===== config.mk =====
export PLATFORM = ihp-sg13g2
export DESIGN_NAME = freq_calc
export DESIGN_NICKNAME = d
export VERILOG_FILES = /design/src/rtl/freq_calc.sv
export SDC_FILE = /design/constraint.sdc
export NUM_CORES = 2
export LEC_CHECK = 0
export BUFFER_PORTS_ARGS = -buffer_cell sg13g2_buf_2
export CORE_UTILIZATION = 48
export DETAILED_ROUTE_END_ITERATION = 10
export PLACE_DENSITY_LB_ADDON = 0.08
export SETUP_SLACK_MARGIN = 0.15
export SYNTH_ARGS = -nofsm -noshare
export SYNTH_HDL_FRONTEND = slang
export SYNTH_SLANG_ARGS = --single-unit

===== constraint.sdc =====
create_clock -name clk -period 5.95 [get_ports clk]
set_clock_uncertainty 0.05 [all_clocks]
set_input_delay 0.2975 -clock clk [delete_from_list [all_inputs] [get_ports clk]]
set_output_delay 0.2975 -clock clk [all_outputs]
set_load 0.005 [all_outputs]

===== src/rtl/freq_calc.sv =====
// freq_calc: converts a raw clock-cycle count for a window of (times+1)
// input periods into a frequency in Hz:
//   freq = CLK_HZ*(times+1)/(cnt_in+1)
// The division is a 64-by-33-bit serial restoring divider, one quotient
// bit per clock, MSB first.
// Optional build macro FREQ_CALC_ROUND_EN: round the quotient to nearest
// (ties up) instead of truncating. Latency is the same in both builds.
module freq_calc #(
  parameter int unsigned CLK_HZ = 125_000_000,  // must be < 2^31
  parameter int unsigned QW     = 32            // freq_out width, < 64
) (
  input  logic          clk,
  input  logic          rstn,
  input  logic          en,
  input  logic [31:0]   cnt_in,
  input  logic [31:0]   times,
  output logic [QW-1:0] freq_out,
  output logic          freq_valid,
  output logic          busy,
  output logic          no_sig,
  output logic          sat
);

  typedef enum logic [1:0] {
    S_IDLE,
    S_LOAD,
    S_DIV,
    S_DONE
  } state_t;

  localparam logic [63:0] CLK_HZ_64 = 64'(CLK_HZ);

  state_t      state;
  state_t      state_nx;

  logic [31:0] cnt_r;      // captured cycle count
  logic [31:0] times_r;    // captured window selector
  logic [63:0] dividend;   // shifted left one bit per iteration
  logic [32:0] divisor;
  logic [32:0] rem;
  logic [63:0] quo;        // quotient bits shifted in from the right
  logic [5:0]  iter;
  logic        zero_r;     // captured cnt_in was zero

  // Operands prepared for LOAD; 33-bit adds keep 0xFFFFFFFF+1 from wrapping.
  logic [32:0] div_load;
  logic [32:0] window;
  logic [63:0] dividend_load;

  // One restoring-division step.
  logic [33:0] rem_sh;
  logic        sub_ok;
  logic [32:0] rem_sub;

  // Operand preparation and the combinational divider step.
  always_comb begin
    div_load      = {1'b0, cnt_r} + 33'd1;
    window        = {1'b0, times_r} + 33'd1;
    // CLK_HZ < 2^31 and window <= 2^32, so the product fits in 63 bits.
    dividend_load = CLK_HZ_64 * {31'd0, window};
`ifdef FREQ_CALC_ROUND_EN
    dividend_load = dividend_load + {32'd0, div_load[32:1]};
`endif
    rem_sh  = {rem, dividend[63]};
    sub_ok  = (rem_sh >= {1'b0, divisor});
    // The remainder after a successful subtract is < divisor, so the
    // low 33 bits of the difference are exact.
    rem_sub = rem_sh[32:0] - divisor;
  end

  // State register.
  // NOTE: sequential state uses non-blocking (<=) so every flop samples
  // pre-edge values; blocking here would create order-dependent races.
  always_ff @(posedge clk or negedge rstn) begin
    if (!rstn) state <= S_IDLE;
    else       state <= state_nx;
  end

  // Next-state logic.
  // NOTE: state_nx gets a default before the case so no path leaves it
  // unassigned, which would otherwise infer a latch.
  always_comb begin
    state_nx = state;
    case (state)
      S_IDLE: if (en) state_nx = S_LOAD;
      S_LOAD: state_nx = (cnt_r == 32'd0) ? S_DONE : S_DIV;
      S_DIV:  if (iter == 6'd0) state_nx = S_DONE;
      S_DONE: state_nx = S_IDLE;
      default: state_nx = S_IDLE;
    endcase
  end

  assign busy = (state != S_IDLE);

  // Datapath: capture, load, divide, publish.
  always_ff @(posedge clk or negedge rstn) begin
    if (!rstn) begin
      cnt_r      <= '0;
      times_r    <= '0;
      dividend   <= '0;
      divisor    <= '0;
      rem        <= '0;
      quo        <= '0;
      iter       <= '0;
      zero_r     <= 1'b0;
      freq_out   <= '0;
      freq_valid <= 1'b0;
      no_sig     <= 1'b0;
      sat        <= 1'b0;
    end else begin
      freq_valid <= 1'b0;
      case (state)
        S_IDLE: begin
          if (en) begin
            cnt_r   <= cnt_in;
            times_r <= times;
          end
        end
        S_LOAD: begin
          dividend <= dividend_load;
          divisor  <= div_load;
          quo      <= '0;
          rem      <= '0;
          iter     <= 6'd63;
          zero_r   <= (cnt_r == 32'd0);
        end
        S_DIV: begin
          rem      <= sub_ok ? rem_sub : rem_sh[32:0];
          quo      <= {quo[62:0], sub_ok};
          dividend <= {dividend[62:0], 1'b0};
          iter     <= iter - 6'd1;
        end
        S_DONE: begin
          if ((quo >> QW) != 64'd0) begin
            freq_out <= '1;
            sat      <= 1'b1;
          end else begin
            freq_out <= quo[QW-1:0];
            sat      <= 1'b0;
          end
          no_sig     <= zero_r;
          freq_valid <= 1'b1;
        end
        default: ;
      endcase
    end
  end

endmodule


==> results.sh <==
export IMPL_drt_iter0_drc=3807
export IMPL_critPathKind="reg -> reg"
export IMPL_setup_viol=0
export IMPL_ys_ff_latch=296
export IMPL_gp_congestion=0.590
export IMPL_start_kind="flip-flop"
export IMPL_io_buffers=102
export IMPL_grt_total_usage_pct=13.7
export IMPL_grt_pass1_vias=46400
export IMPL_die_height_um=446
export IMPL_dp_hpwl_um=181000
export IMPL_max_stage_delay_ps=270
export IMPL_cp_max_fo=8
export IMPL_ys_top_cells_by_area="dfrbpq_1, xnor2_1, o21ai_1"
export IMPL_yosysSeqAreaShare_pct=17.9
export IMPL_cp_top_family="compound AO/OA/AOI/OAI gates"
export IMPL_endpoint_kind="flip-flop"
export IMPL_taps=0
export IMPL_cts_clk_slew_worst_paths_ps=30
export IMPL_cts_buffer_depth=3
export IMPL_cts_root_buffer="buf_16"
export IMPL_antenna_found_initial=0
export IMPL_ant_nets=0
export IMPL_grt_max_degree=9
export IMPL_synth_nets=7009
export IMPL_yosysUniqueCellTypes=35
export IMPL_synth_top_area_share_pct=17.9
export IMPL_wl_per_cell_um=31.0
export IMPL_clk_latency_ps=320
export IMPL_synthCells=6942
export IMPL_r2r_start="times_r[0]"
export IMPL_maxCapViolations=0
export IMPL_r2r_cells=31
export IMPL_arrival_ps=5490
export IMPL_vias=48900
export IMPL_final_area_um2=82600
export IMPL_nets=7089
export IMPL_worstPathRequired_ps=6050
export IMPL_holdPathStages=2
export IMPL_crit_buf_inv=7
export IMPL_final_hold_violation_count=0
export IMPL_syn2layout_area_growth_pct=2.09
export IMPL_synth_commonest_cells="nand2_1, o21ai_1, xnor2_1"
export IMPL_status="complete, no violations"
export IMPL_hold_class="in -> reg"
export IMPL_yosysMostFrequentCell="nand2_1"
export IMPL_yosys_warnings=1
export IMPL_startpoint="times_r[0]"
export IMPL_rsz0062_at_grt="true"
export IMPL_dieArea_um2=198000
export IMPL_crit_top_cell="buf_1"
export IMPL_crit_cells=31
export IMPL_dr_pass1_iters=5
export IMPL_grt_first_pass_wirelength_um=323000
export IMPL_fin_setup_tns_ps=0
export IMPL_initial_utilization_pct=48.3
export IMPL_syn_area_um2=80900
export IMPL_post_dp_cell_area_um2=78600
export IMPL_die_w_um=446
export IMPL_drv_fanout=0
export IMPL_relSlewSlack_pct=74.1
export IMPL_tightest_slew_ps=650
export IMPL_cts_tree="done"
export IMPL_grt_ovfl_total=0
export IMPL_drc=0
export IMPL_synth_top_area_cell="dfrbpq_1"
export IMPL_timing_fmax_mhz=186
export IMPL_hold_start="times[20]"
export IMPL_cts_sinks=296
export IMPL_drv_slew=0
export IMPL_std_cell_rows=108
export IMPL_drive_above_1_share_pct=4.57
export IMPL_core_area_um2=167000
export IMPL_ioPinCount=103
export IMPL_vias_per_cell=6.96
export IMPL_n_antenna_cell=0
export IMPL_period_share_pct=90.6
export IMPL_cts_buffers=47
export IMPL_cp_slowest_cell="a21oi_1"
export IMPL_htreeDepth=3
export IMPL_wl_um=218000
export IMPL_syn_mean_instance_area_um2=11.7
export IMPL_fill_cells=10600
export IMPL_ys_flop_type="dfrbpq_1"
export IMPL_fin_crit_ps=5390
cell usage in the layout (no fill, tap or decap), types with 50 or more instances in the layout:
cell        n
nor2_1    541
xor2_1    175
nor2b_1    85
a22oi_1   167
and3_1    125
dfrbpq_1  296
a21oi_1   501
nor4_1     96
buf_2     169
xnor2_1   620
nand2b_1  186
nor3_1    187
or2_1      94
mux2_1    142
inv_1     216
nand4_1   102
buf_1     741
buf_16     50
a221oi_1  181
nand3_1   281
a21o_1    157
nand2_1   763
o21ai_1   738
and2_1    163
logic make-up (layout without fill, tap and decap cells):
kind of cell,after synthesis,after routing,synth area share [%]
AO/OA/AOI/OAI,1763,1763,22.2
XOR/XNOR,795,795,14.3
buffers and inverters,1133,1216,11.7
flip-flops,296,296,17.9
multiplexers,142,142,3.19
AND/OR/NAND/NOR,2813,2813,30.8
what timing repair did:
item / in CTS / in global routing
gates resized for setup: 0 / 28
hold buffers: 0 / 16
setup buffers: 0 / 142
setup endpoints to repair: 0 / 22
hold endpoints to repair: 0 / 16
state kept, by name, indices dropped and copies added, names as in the netlist:
register,cells
cnt_r,32
dividend,58
divisor,33
freq_out,32
freq_valid,1
iter,6
no_sig,1
quo,64
rem,33
sat,1
state,2
times_r,32
zero_r,1
per-stage QoR:
step                      worst slack [ps]  hold slack, ps  utilization [%]  std cells
final                                  560             132             49.3       7025
after global placement                 478             224             47.0       6815
after CTS                              412            2.35             48.3       6867
after floorplan                       1660             212                -       6942
after global routing                   137            8.67             49.3       7025
after detailed placement               439             228             47.0       6815
worst paths after layout:
path | to | slack (ps)
max in group asynchronous | dividend[18] | 4220
worst max-delay path | dividend[58] | 560
worst min-delay path | times_r[20] | 130
worst max register to register | dividend[58] | 560
worst min register to register | rem[15] | 230
min in group asynchronous | times_r[20] | 320
cell type report:
| type | instances | area [um2] | area share [%] |
|---|---|---|---|
| sequential | 296 | 14500 | 17.6 |
| multi-input combinational | 5513 | 57100 | 69.1 |
| clock buffer | 50 | 2270 | 2.75 |
| inverter | 216 | 1180 | 1.43 |
| timing repair buffer | 948 | 7550 | 9.14 |
| clock inverter | 2 | 12.7 | 0.0154 |
per-layer routing:
metal	routed length [um]	global-route usage [%]	part of all wire, %
Metal5	811	0.0704	0.37
Metal4	14000	0.661	6.5
Metal3	103000	23.8	47
Metal2	100000	30.8	46
worst register-to-register path: cells and delay by family (launching register included):
family / cells / stage delay [ps]
xor+xnor: 4 / 760
simple gates: 9 / 1300
compound gates: 11 / 1680
flops: 1 / 200
buf+inv: 7 / 1250
Power is not shown: default switching activity piles up to over one toggle a cycle in this logic, so the estimate is an artifact.
